`config.mk`:
```
export PLATFORM = asap7
export DESIGN_NAME = card_select_ctrl
export DESIGN_NICKNAME = d
export VERILOG_FILES = /design/src/rtl/card_select_ctrl.sv
export SDC_FILE = /design/constraint.sdc
export NUM_CORES = 1
export LEC_CHECK = 0
export BUFFER_PORTS_ARGS = -buffer_cell BUFx3_ASAP7_75t_R
export CAP_MARGIN = 20
export CORE_MARGIN = 1.5
export CORE_UTILIZATION = 40
export CORNER = TC
export DETAILED_ROUTE_END_ITERATION = 8
export MAX_ROUTING_LAYER = M5
export SLEW_MARGIN = 20
export SYNTH_ARGS = -nofsm -noshare
export SYNTH_HDL_FRONTEND = slang
export SYNTH_SLANG_ARGS = --single-unit
```
`constraint.sdc`:
```
# times in ps, capacitances in fF
create_clock -name clock -period 1020 [get_ports clock]
set_clock_uncertainty 20 [all_clocks]
set_input_delay 51 -clock clock [delete_from_list [all_inputs] [get_ports clock]]
set_output_delay 51 -clock clock [all_outputs]
set_load 2 [all_outputs]
```
`src/rtl/card_select_ctrl.sv`:
```
// Memory-card game controller: cursor movement, two-pick selection, timed reveal,
// pair matching and win detection for the 6x6 board.
//
// state     | meaning
// ST_FIRST  | waiting for the first pick
// ST_SECOND | first pick held, waiting for the second pick
// ST_SHOW   | both picks visible while the show timer runs down
// ST_WIN    | all pairs found, buttons ignored until reset
module card_select_ctrl #(
   parameter int SHOW_CYCLES = 50_000_000,
   parameter int PAIRS       = 18
) (
   input  logic        clock,
   input  logic        resetN,
   input  logic        btnUp,
   input  logic        btnDown,
   input  logic        btnLeft,
   input  logic        btnRight,
   input  logic        btnSelect,
   input  logic [4:0]  faceData,
   output logic [5:0]  faceAddr,
   output logic [5:0]  mem6x6,
   output logic [5:0]  selectedCard,
   output logic [5:0]  card1,
   output logic [5:0]  card2,
   output logic [35:0] matched,
   output logic [4:0]  pairsFound,
   output logic        win
);

   localparam int              CNT_W     = (SHOW_CYCLES > 1) ? $clog2(SHOW_CYCLES) : 1;
   localparam logic [CNT_W-1:0] SHOW_LOAD = CNT_W'(SHOW_CYCLES - 1);
   localparam logic [4:0]      PAIRS_MAX = 5'(PAIRS);
   localparam logic [5:0]      NO_CARD   = 6'h3F;

   typedef enum logic [1:0] {ST_FIRST, ST_SECOND, ST_SHOW, ST_WIN} state_t;

   state_t            state, state_nxt;
   logic [2:0]        row, row_nxt, col, col_nxt;
   logic [5:0]        mem_nxt, sel_nxt, card1_nxt, card2_nxt;
   logic [4:0]        face1, face1_nxt, pairs_nxt, pairs_inc;
   logic              hit, hit_nxt, win_nxt;
   logic [35:0]       matched_nxt;
   logic [CNT_W-1:0]  show_cnt, show_cnt_nxt;
   logic              cur_matched, can_move;

   assign faceAddr    = mem6x6;
   assign cur_matched = matched[mem6x6];

   always_comb begin
      state_nxt    = state;
      row_nxt      = row;
      col_nxt      = col;
      sel_nxt      = selectedCard;
      card1_nxt    = card1;
      card2_nxt    = card2;
      face1_nxt    = face1;
      hit_nxt      = hit;
      matched_nxt  = matched;
      pairs_nxt    = pairsFound;
      show_cnt_nxt = show_cnt;
      pairs_inc    = (pairsFound == PAIRS_MAX) ? pairsFound : pairsFound + 5'd1;
      can_move     = (state == ST_FIRST) || (state == ST_SECOND);

      case (state)
         ST_FIRST: begin
            if (btnSelect && !cur_matched) begin
               card1_nxt = mem6x6;
               sel_nxt   = mem6x6;
               face1_nxt = faceData;
               state_nxt = ST_SECOND;
            end
         end
         ST_SECOND: begin
            if (btnSelect && !cur_matched && (mem6x6 != card1)) begin
               card2_nxt    = mem6x6;
               sel_nxt      = mem6x6;
               hit_nxt      = (faceData == face1);
               show_cnt_nxt = SHOW_LOAD;
               state_nxt    = ST_SHOW;
            end
         end
         ST_SHOW: begin
            if (show_cnt == '0) begin
               if (hit) begin
                  matched_nxt[card1] = 1'b1;
                  matched_nxt[card2] = 1'b1;
                  pairs_nxt          = pairs_inc;
               end
               card1_nxt = NO_CARD;
               card2_nxt = NO_CARD;
               sel_nxt   = NO_CARD;
               state_nxt = (hit && (pairs_inc == PAIRS_MAX)) ? ST_WIN : ST_FIRST;
            end else begin
               show_cnt_nxt = show_cnt - 1'b1;
            end
         end
         ST_WIN: begin
         end
         default: state_nxt = ST_FIRST;
      endcase

      // A select pulse consumes the cycle even when the pick itself is refused.
      if (can_move && !btnSelect) begin
         if (btnUp)
            row_nxt = (row == 3'd0) ? 3'd5 : row - 3'd1;
         else if (btnDown)
            row_nxt = (row == 3'd5) ? 3'd0 : row + 3'd1;
         else if (btnLeft)
            col_nxt = (col == 3'd0) ? 3'd5 : col - 3'd1;
         else if (btnRight)
            col_nxt = (col == 3'd5) ? 3'd0 : col + 3'd1;
      end

      mem_nxt = ({3'b000, row_nxt} * 6'd6) + {3'b000, col_nxt};
      win_nxt = (state_nxt == ST_WIN);
   end

   always_ff @(posedge clock or negedge resetN) begin
      if (!resetN) begin
         state        <= ST_FIRST;
         row          <= 3'd0;
         col          <= 3'd0;
         mem6x6       <= 6'd0;
         selectedCard <= NO_CARD;
         card1        <= NO_CARD;
         card2        <= NO_CARD;
         face1        <= 5'd0;
         hit          <= 1'b0;
         matched      <= 36'd0;
         pairsFound   <= 5'd0;
         show_cnt     <= '0;
         win          <= 1'b0;
      end else begin
         state        <= state_nxt;
         row          <= row_nxt;
         col          <= col_nxt;
         mem6x6       <= mem_nxt;
         selectedCard <= sel_nxt;
         card1        <= card1_nxt;
         card2        <= card2_nxt;
         face1        <= face1_nxt;
         hit          <= hit_nxt;
         matched      <= matched_nxt;
         pairsFound   <= pairs_nxt;
         show_cnt     <= show_cnt_nxt;
         win          <= win_nxt;
      end
   end

endmodule

```
# Word-level counts from Yosys, hierarchy flattened
# Cells that the tools add are included.
# word_totals
mem_count,0
out_inout_bits,72
reg_bits,106
inputBits,12
mem_bits_rw,0
word_cells,97
latchBits,0
romBits,0
# op_classes
n_div,0
reduce_logical,23
n_mux,33
n_shift,0
bitwise,2
n_eq_ne,13
add_sub_neg,7
mul,1
magnitude_cmp,5
# op_table
operator,count
36-bit bitwise OR,2
26-bit two-way mux,2
26-bit case mux with 2 select lines,1
3-bit two-way mux,12
26-bit zero test,1
26-bit by 1-bit subtractor with 26-bit output (second input constant),1
6-bit case mux with 2 select lines,2
6-bit by 7-bit < comparator with 1-bit output (second input constant),3
6-bit two-way mux,3
6-bit case mux with 3 select lines,1
1-bit demux with 6-bit select,2
6-bit by 1-bit >= comparator with 1-bit output (second input constant),2
3-bit AND reduction,4
5-bit == test (second input constant),2
2-bit two-way mux,4
3-bit by 1-bit adder with 3-bit output (second input constant),2
6-bit by 3-bit adder with 6-bit output,1
1-bit binary-select mux with 6-bit select,1
3-bit == test (second input constant),2
1-bit logical AND,6
3-bit zero test,2
6-bit inequality test,1
2-bit case mux with 3 select lines,1
3-bit by 1-bit subtractor with 3-bit output (second input constant),2
16 further kinds,24

# Depth between registers and ports, before layout
# Gate-level depths: netlist of the first run.
# logic_depth
ltp_word,8
mapped_depth,11
mapped_depth_nobuf,11

# Worst setup path before layout of the first run
# Ideal clock, no wire load.
# synth_timing
path_kind,flip-flop to flip-flop
from,register state[1]
to,register mem6x6[3] (netlist: faceAddr[3])
path_stages_with_launch,9
required_time_ps,981.2
arrival_time_ps,367.7
setup_ps,18.8
path_buffers,0
setup_slack_ps,613.5
synth_period_minus_slack_ps,406.5
path_cell_list,DFFASRHQNx1 INVx1 OR5x1 OA211x2 OA22x2 XNOR2x2 FAx1 XNOR2x2 XNOR2x2
# synth_between
elab_chain_cells,6
word_cells_on_any_way,8
cone_classes,1 x add/sub; 1 x mul; 1 x eq/ne; 2 x mux; 3 x reduce/logical
# synth_lines
item,line_no,rtl
start: declaration,38,"state_t state, state_nxt;"
start signal: assignment,135,state <= state_nxt;
2-bit by 1-bit == test with 1-bit output / 2-bit zero test (equally long branches),63,can_move = (state == ST_FIRST) || (state == ST_SECOND);
1-bit logical OR (*),63,
1-bit logical AND (*),104,if (can_move && !btnSelect) begin
3-bit two-way mux,104,
3-bit by 2-bit multiplier with 5-bit output,115,"mem_nxt = ({3'b000, row_nxt} * 6'd6) + {3'b000, col_nxt};"
6-bit by 3-bit adder with 6-bit output (*),115,
net mem_nxt[3],40,"logic [5:0] mem_nxt, sel_nxt, card1_nxt, card2_nxt;"
end signal: assignment,138,mem6x6 <= mem_nxt;
end: declaration,22,"output logic [5:0] mem6x6,"
# The timed path passes the listed nets; every way through them passes the cells marked *.
# A chain may end at the register's enable or synchronous reset.

==> impl_metrics.csv, run 1 <==
group,metric,value,unit
power,intPower,0.2889,mW
place,place_inst,915,
layout,fin_nets,844,
cts,cts_buffers,9,
global_routing,grt_start_max_net_pins,55,
floorplanning,die_w,17.98,um
global_routing,grt_pass1_vias,6059,
critical_path,critPathBufInv,0,
yosys,synthXorXnorAreaFrac,0.03214,
critical_path,cp-end-kind,"flop",
yosys,synth-simple-area-share,0.1896,
floorplanning,core-area,222.1,um2
detailed_routing,drc,0,
place,place_ws,462.8,ps
sta,relSlewSlack,0.3588,
detailed_routing,viasPerCell,6.971,
sta,worst_pin_slew,205.2,ps
yosys,syn_area_per_cell,0.1382,um2
floorplanning,ioPinCount,84,
critical_path,worst_ep_arrival_time,548,ps
global_routing,grt_pass1_wl,3183,um
power,p_leak,78.67,nW
yosys,synth_top_cell_by_area,"DFFASRHQNx1",
power,power.density,5026,mW/mm2
layout,syn_to_final_growth,17.17,%
yosys,synthArstFlopShare,1.000,
sta,slew_viol_final,0,
yosys,ys_seq_area_frac,0.4432,
floorplanning,row_count,55,
global_routing,use_m4,0.01638,
yosys,syn_area,89.81,um2
cts,cts_max_level,3,
place,hpwl,1575,um
run,max-cap-violations,0,
detailed_routing,routed_wl,2061,um
cts,ctsLongestPathBuffers,2,
cts,clock-sinks,105,
floorplanning,die_area,323.4,um2
global_routing,grt-busiest-layer,"M2",
sta,fin_crit,516.2,ps
yosys,synthTopCellsByArea,"DFFASRHQNx1 44%, AO21x1 6.2%, INVx1 5.0%, OR3x1 3.9%, AND3x1 3.6%",
critical_path,setup.worst_path.start,"col[0]$_DFFE_PN0P_",
critical_path,cp_top_family,"simple AND/OR/NAND/NOR gates",
yosys,ys_warn_count,1,
power,p_clk_frac,0.129,
cts,insertion_delay,68,ps
critical_path,crit_chain,"NOR2x1, OA211x2, AOI21x1, AND4x1, OR4x1, AND4x1, OR3x1, AND2x2",
global_routing,use_m3,0.1554,
detailed_routing,drtPass1Iterations,4,
floorplanning,die_height,17.98,um
place,portBuffers,83,
yosys,synth_compound_area_frac,0.2456,
cts,tritoncts,"built",
yosys,ys.flop_type,"DFFASRHQNx1",
floorplanning,initial_core_util,0.4043,
hold_path,hold_class,"input pin to async pin",
power,p_comb_frac,0.552,
cts,ctsRootBufferMaster,"BUFx4",
critical_path,critPathKind,"flop to flop",
power,irDropWorstVdd,0.001414,V
outcome,status,"complete, no violations",
yosys,synth_seq_cells,105,
detailed_routing,via_count,6595,
detailed_routing,drt_iter0_drc,126,
cts,post-cts-setup-buffers,0,
global_routing,grt_overflow,0,
critical_path,startpoint_type,"flop",
sta,post-route-period-util,0.5061,
yosys,synth_cells,650,
layout,drive_above_1_share,0.2703,
critical_path,crit_path_max_incr_delay,130,ps
cts,clk_pin_slew,32,ps
layout,instances_no_fill,946,
global_routing,grtUsageTotal,0.09960,
critical_path,cp_max_fo,23,
critical_path,crit-reg2reg-launch,"col[0]$_DFFE_PN0P_",
detailed_routing,wl_per_cell,2.179,um
sta,worst_slack,503.8,ps
sta,rsz0062_at_grt,"no",
critical_path,r2r_setup_slack,504,ps
critical_path,cp.required,1051,ps
power,seqPwrFrac,0.319,
layout,diodes,0,
yosys,yosysTopAreaCellShare,0.4432,
power,power.switching,0.2399,mW
critical_path,rr_endpoint,"card1[1]$_DFFE_PN1P_",
sta,hold_viol_final,0,
layout,layout_common_cells,"105 x DFFASRHQNx1, 105 x TIEHIx1, 103 x INVx1, 85 x BUFx3, 64 x AO21x1",
critical_path,cp_common_cell,"AND4x1",
critical_path,reg2reg_depth,8,
yosys,synth_comb_area_leader,"compound AO/OA/AOI/OAI gates",
detailed_routing,drtAntennaViolNets,0,
power,swShare,0.4536,
sta,fmax,1937,MHz
layout,fill_cells,1190,
power,finalPower,0.5289,mW
sta,setup_tns,0,ps
place,globalplace.congestion,0.6017,
global_routing,grtUsagem2,0.1791,
sta,setup_violations,0,
critical_path,crit_slowest_cell,"DFFASRHQNx1",
yosys,yosysUniqueCellTypes,37,
yosys,synth_adder_area_share,0.003734,
[how the worst max path moves through the flow]
stage | to | cells after the start
after floorplan | faceAddr[3]$_DFF_PN0_ | 8
after global placement | show_cnt[8]$_DFFE_PN0P_ | 8
after detailed placement | show_cnt[8]$_DFFE_PN0P_ | 8
after CTS | show_cnt[8]$_DFFE_PN0P_ | 8
after global routing | card1[2]$_DFFE_PN1P_ | 8
final | card1[1]$_DFFE_PN1P_ | 8
[cell families after synthesis]
kind of cell | Yosys count
AO/OA/AOI/OAI | 198
AND/OR/NAND/NOR | 185
buffers and inverters | 141
flip-flops | 105
XOR/XNOR | 18
adder cells (fa/ha/maj) | 2
other | 1
[power groups by stage]
stage	clock network, mW	registers, mW	logic [mW]
CTS	0.0696	0.168	0.290
global placement	0	0.171	0.286
global route	0.0730	0.171	0.305
floorplan	0	0.153	0.264
finish	0.0682	0.169	0.292
detailed placement	0	0.172	0.288
[cells in the mapped netlist, drive strengths merged, types with 3 or more instances]
cell type	n
OAI21	11
OA211	18
NAND2	35
XNOR2	12
AOI21	23
OR4	5
AND4	18
AND3	37
INV	105
BUF	36
AOI22	6
AO21	67
AND2	27
AO22	24
NOR2	13
XOR2	6
OAI22	16
DFFASRHQN	105
OR3	40
AO221	3
OR2	7
OA21	26
[state kept, by name, indices dropped and copies added, names as in the netlist, 5 cells and up]
signal / cells
matched: 36
show_cnt: 26
card1: 6
card2: 6
selectedCard: 6
face1: 5
faceAddr: 5
pairsFound: 5
[final cells by class]
type | count | area, um2 | share of cell area
tie cells | 105 | 4.593 | 0.04364
repair buffers | 102 | 8.967 | 0.08520
inverters | 105 | 4.622 | 0.04392
clock buffers | 11 | 1.268 | 0.01205
multi-input cells | 403 | 42.31 | 0.4021
flip-flops and latches | 105 | 39.80 | 0.3782
well taps | 110 | 3.208 | 0.03048
clock inverters | 5 | 0.4666 | 0.004433
[through the flow]
stage                       util  hold slack (ps)  area (um2)
final                     0.4738            6.154       105.2
after global routing      0.4738           0.5302       105.2
after CTS                 0.4725            4.160       104.9
after detailed placement  0.4604            36.53       102.3
after global placement    0.4591            37.05       102.0
after floorplan                -            4.332       94.36
[tightest hold or removal path, cell delays in order]
cell	delay, ps
BUFx2	13
BUFx2	16
BUFx3	52
[timing repair]
action,4_1_cts,5_1_grt
hold buffers,13,0
endpoints found under the hold margin,50,0
resized for setup,0,0
[routing by layer]
metal	routed length (um)	up-vias
M2	812	3724
M3	1035	350
M7	0	-
M5	55	0
M1	-	2473
M4	158	48
M6	0	0
Note: power is estimated with default switching activity, not from simulation.
==> run 2, diff against run 1 <==
==> constraint.sdc (replaced) <==
# times in ps, capacitances in fF
create_clock -name clock -period 510 [get_ports clock]
set_clock_uncertainty 20 [all_clocks]
set_input_delay 25.5 -clock clock [delete_from_list [all_inputs] [get_ports clock]]
set_output_delay 25.5 -clock clock [all_outputs]
set_load 2 [all_outputs]
==> impl_metrics.csv, run 2 (same netlist as run 1, synthesis figures left out) <==
group,metric,value,unit
global_routing,grt_start_max_net_pins,41,
layout,top_regs,"matched x36, show_cnt x26",
cts,insertion_delay,69,ps
detailed_routing,m2Wirelength,851,um
cts,cts_buffers,9,
cts,ctsRootBufferMaster,"BUFx4",
layout,diodes,0,
floorplanning,die_height,17.98,um
layout,syn_to_final_growth,19.33,%
detailed_routing,wl_m3,1054,um
sta,setup_violations,0,
critical_path,worst_ep_arrival_time,478,ps
critical_path,r2r_setup_slack,64,ps
critical_path,cp_max_fo,40,
critical_path,cp-end-kind,"flop",
hold_path,hold_class,"input pin to flop",
layout,final_area,107.2,um2
floorplanning,initial_core_util,0.4043,
critical_path,reg2reg_depth,10,
floorplanning,die_area,323.4,um2
place,globalplace.congestion,0.6500,
detailed_routing,route.m4.wl,160,um
critical_path,cp_top_family,"compound AO/OA/AOI/OAI gates",
detailed_routing,viasPerCell,7.042,
layout,largest_reg_flops,36,
cts,ctsLongestPathBuffers,2,
critical_path,cp.required,542,ps
sta,hold_viol_final,0,
global_routing,grt_pass1_vias,6269,
critical_path,cp.depth,10,
critical_path,rr_endpoint,"show_cnt[17]$_DFFE_PN0P_",
place,place_area,103.2,um2
global_routing,grtUsageTotal,0.1028,
sta,relSlewSlack,0.5436,
critical_path,crit_chain,"BUFx6f, NAND2x1, OA211x2, AOI21x1, AND4x1, OR4x1, AO21x1, BUFx3, OA21x2, OA21x2",
hold_path,min_to,"face1[1]$_DFFE_PN0P_",
detailed_routing,routed_wl,2125,um
cts,cts_max_level,3,
detailed_routing,drt_iter0_drc,169,
power,p_leak,80.45,nW
sta,worst_slack,63.75,ps
cts,clock-sinks,105,
detailed_routing,drtPass1Iterations,4,
place,portBuffers,83,
sta,fin_crit,446.3,ps
critical_path,crit_slowest_cell,"DFFASRHQNx1",
floorplanning,core-area,222.1,um2
place,place_ws,74.49,ps
floorplanning,row_count,55,
critical_path,crit_path_max_incr_delay,63,ps
layout,layout_common_cells,"105 x DFFASRHQNx1, 105 x TIEHIx1, 103 x INVx1, 97 x BUFx3, 64 x AO21x1",
sta,slew_viol_final,0,
cts,tritoncts,"built",
detailed_routing,wl_per_cell,2.184,um
critical_path,crit-reg2reg-launch,"faceAddr[1]$_DFF_PN0_",
layout,drive_above_1_share,0.2932,
sta,fmax,2241,MHz
hold_path,whs_path_depth,5,
sta,rsz0062_at_grt,"no",
cts,clk_pin_slew,33,ps
critical_path,critPathBufInv,2,
layout,regMostFlops,"matched",
layout,fin_nets,871,
outcome,status,"complete, no violations",
detailed_routing,drc,0,
hold_path,worstHoldStart,"faceData[1]",
critical_path,cp_common_cell,"OA21x2",
power,power.density,10100,mW/mm2
run,max-cap-violations,0,
critical_path,startpoint_type,"flop",
sta,post-route-period-util,0.8750,
global_routing,grt_pass1_wl,3275,um
place,hpwl,1601,um
detailed_routing,drtAntennaViolNets,0,
floorplanning,die_w,17.98,um
sta,worst_pin_slew,146.0,ps
sta,setup_tns,0,ps
floorplanning,ioPinCount,84,
layout,fill_cells,1125,
critical_path,setup.worst_path.start,"faceAddr[1]$_DFF_PN0_",
global_routing,grt_overflow,0,
detailed_routing,via_count,6852,
critical_path,critPathKind,"flop to flop",
power,irDropWorstVdd,0.002738,V
run 2: metal layers:
layer  up-vias  track usage  share of wire
M1        2527            -              -
M7           -            -              0
M6           0            -              0
M4          60      0.01566          0.075
M3         370       0.1605           0.50
M5           0      0.02260          0.027
M2        3895       0.1865           0.40
run 2: metrics by stage:
step                      std cells  hold slack (ps)  total power [mW]    util
after floorplan                 754           -21.17            0.8327       -
after global placement          926            30.80            0.9307  0.4645
after detailed placement        926            31.12            0.9365  0.4645
after CTS                       971           0.4626             1.083  0.4819
after global routing            973           0.9901             1.124  0.4825
final                           973            3.990             1.083  0.4825
run 2: worst min-delay path: cells and delay by family:
family | cells | cell delay [ps]
buf+inv | 4 | 68
compound gates | 1 | 19
run 2: worst max path at each step:
stage | to | slack (ps)
global placement | show_cnt[7]$_DFFE_PN0P_ | 78
global route | faceAddr[3]$_DFF_PN0_ | 52
CTS | faceAddr[3]$_DFF_PN0_ | 66
floorplan | faceAddr[3]$_DFF_PN0_ | 104
detailed placement | show_cnt[7]$_DFFE_PN0P_ | 74
finish | show_cnt[17]$_DFFE_PN0P_ | 64
run 2: layout make-up:
| cell class | count | area, um2 | area share |
|---|---|---|---|
| Clock inverter | 5 | 0.4520 | 0.004217 |
| Sequential cell | 105 | 39.80 | 0.3714 |
| Tap cell | 110 | 3.208 | 0.02993 |
| Inverter | 105 | 4.622 | 0.04312 |
| Timing Repair Buffer | 129 | 10.89 | 0.1016 |
| Multi-Input combinational cell | 403 | 42.31 | 0.3948 |
| Tie cell | 105 | 4.593 | 0.04285 |
| Clock buffer | 11 | 1.298 | 0.01211 |
run 2: where the power goes:
part	switching [mW]	total (mW)	leakage, nW	internal, mW
sequential	0.0717	0.330	17.6	0.258
clock	0.0863	0.138	2.16	0.0521
combinational	0.330	0.614	60.7	0.284
run 2: repair_timing:
action | in CTS | in global routing
resized for setup | 0 | 0
endpoints found under the hold margin | 57 | 2
setup buffers | 0 | 0
hold buffers | 29 | 2
==> run 3, diff against run 2 <==
--- a/config.mk
+++ b/config.mk
@@ -7,6 +7,7 @@
 export LEC_CHECK = 0
 export BUFFER_PORTS_ARGS = -buffer_cell BUFx3_ASAP7_75t_R
 export CAP_MARGIN = 20
+export CORE_ASPECT_RATIO = 1.2
 export CORE_MARGIN = 1.5
 export CORE_UTILIZATION = 40
 export CORNER = TC
==> impl_metrics.csv, run 3 (same netlist as run 1, synthesis figures left out) <==
group,metric,value,unit
sta,setup_violations,0,
power,p_leak,79.97,nW
detailed_routing,drtPass1Iterations,4,
critical_path,critPathKind,"flop to flop",
layout,layout_common_cells,"105 x DFFASRHQNx1, 105 x TIEHIx1, 103 x INVx1, 91 x BUFx3, 64 x AO21x1",
detailed_routing,drtAntennaViolNets,0,
cts,clk_pin_slew,31,ps
outcome,status,"complete, no violations",
floorplanning,initial_core_util,0.4058,
hold_path,whs_path_depth,5,
critical_path,rr_endpoint,"show_cnt[8]$_DFFE_PN0P_",
critical_path,cp-end-kind,"flop",
layout,top_regs,"matched x36, show_cnt x26",
sta,hold_viol_final,0,
cts,cts_max_level,3,
hold_path,min_to,"face1[2]$_DFFE_PN0P_",
floorplanning,die_height,19.41,um
sta,slew_viol_final,0,
sta,fmax,2270,MHz
power,power.density,10040,mW/mm2
detailed_routing,via_count,6784,
cts,clock-sinks,105,
layout,final_core_util,0.4837,
hold_path,worstHoldStart,"faceData[2]",
place,hpwl,1594,um
floorplanning,die_area,323.8,um2
floorplanning,core-area,221.3,um2
sta,fin_crit,440.5,ps
layout,syn_to_final_growth,19.20,%
place,portBuffers,83,
sta,rsz0062_at_grt,"no",
sta,worst_pin_slew,177.7,ps
power,irDropWorstVdd,0.002599,V
run,max-cap-violations,0,
critical_path,reg2reg_depth,9,
sta,holdWs,5.007,ps
critical_path,cp_max_fo,27,
sta,post-route-period-util,0.8638,
floorplanning,ioPinCount,84,
floorplanning,row_count,60,
detailed_routing,drt_iter0_drc,136,
sta,relSlewSlack,0.4447,
layout,drive_above_1_share,0.2890,
sta,setup_tns,0,ps
global_routing,grt_start_max_net_pins,41,
detailed_routing,wl_per_cell,2.134,um
cts,ctsRootBufferMaster,"BUFx4",
cts,insertion_delay,71,ps
layout,fin_nets,866,
detailed_routing,routed_wl,2087,um
detailed_routing,route.m4.wl,154,um
global_routing,grt_pass1_vias,6191,
detailed_routing,m2Wirelength,753,um
cts,ctsLongestPathBuffers,2,
detailed_routing,wl_m3,1092,um
critical_path,r2r_setup_slack,69,ps
global_routing,grtUsageTotal,0.1002,
place,globalplace.congestion,0.6152,
critical_path,cp.required,540,ps
cts,tritoncts,"built",
cts,cts_buffers,9,
detailed_routing,viasPerCell,6.937,
detailed_routing,drc,0,
layout,largest_reg_flops,36,
critical_path,crit-reg2reg-launch,"show_cnt[1]$_DFFE_PN0P_",
critical_path,startpoint_type,"flop",
hold_path,hold_class,"input pin to flop",
layout,diodes,0,
global_routing,grt_overflow,0,
floorplanning,die_w,16.68,um
layout,regMostFlops,"matched",
critical_path,worst_ep_arrival_time,470,ps
global_routing,grt_pass1_wl,3243,um
==> run 3: through the flow <==
| stage | worst slack, ps | std cells | cell area, um2 | total power, mW |
|---|---|---|---|---|
| CTS | 77.18 | 975 | 106.8 | 1.077 |
| detailed placement | 81.05 | 931 | 103.1 | 0.9311 |
| finish | 69.47 | 978 | 107.1 | 1.075 |
| global placement | 85.88 | 931 | 103.1 | 0.9236 |
| global route | 61.22 | 978 | 107.1 | 1.118 |
| floorplan | 103.5 | 754 | 94.36 | 0.8327 |
==> run 3: report_power, final <==
group          leakage (nW)  internal [mW]  total (mW)  switching (mW)
registers              17.6          0.258       0.329          0.0707
logic                  60.3          0.280       0.610           0.330
clock network          2.11         0.0463       0.136          0.0899
total                  80.0          0.584        1.08           0.491
==> run 3: routing by layer <==
layer	up-vias	GRT usage	share of wire
M1	2517	-	-
M2	3828	0.1661	0.36
M3	378	0.1641	0.52
M4	61	0.01473	0.074
M5	0	0.02854	0.041
M6	0	-	0
M7	-	-	0
==> run 3: how the worst max path moves through the flow <==
stage / to / cells after the start / slack, ps / startpoint
after global routing: show_cnt[8]$_DFFE_PN0P_ / 9 / 61 / show_cnt[1]$_DFFE_PN0P_
after CTS: faceAddr[3]$_DFF_PN0_ / 8 / 77 / state[1]$_DFF_PN0_
after global placement: show_cnt[8]$_DFFE_PN0P_ / 9 / 86 / show_cnt[1]$_DFFE_PN0P_
after floorplan: faceAddr[3]$_DFF_PN0_ / 8 / 104 / state[1]$_DFF_PN0_
after detailed placement: show_cnt[8]$_DFFE_PN0P_ / 9 / 81 / show_cnt[1]$_DFFE_PN0P_
final: show_cnt[8]$_DFFE_PN0P_ / 9 / 69 / show_cnt[1]$_DFFE_PN0P_
==> run 3: final cells by class <==
cell class | instances | area, um2
tie cells | 105 | 4.593
fillers | 1191 | 114.3
multi-input cells | 403 | 42.31
repair buffers | 124 | 10.51
flip-flops and latches | 105 | 39.80
clock buffers | 10 | 1.094
well taps | 120 | 3.499
clock inverters | 6 | 0.6269
inverters | 105 | 4.622
==> run 3: timing repair <==
action,4_1_cts,5_1_grt
endpoints found under the hold margin,58,4
setup buffers,0,0
endpoints found under the setup margin,0,0
gates resized for setup,0,0
hold buffers,28,3
==> run 3: critical path, cell delays in order, from the launching register on <==
cell,delay [ps]
DFFASRHQNx1,77
AND5x2,50
AND4x2,48
AND5x2,54
AND2x4,26
AOI21x1,12
AO21x1,30
BUFx6f,27
OA211x2,52
AOI21x1,13
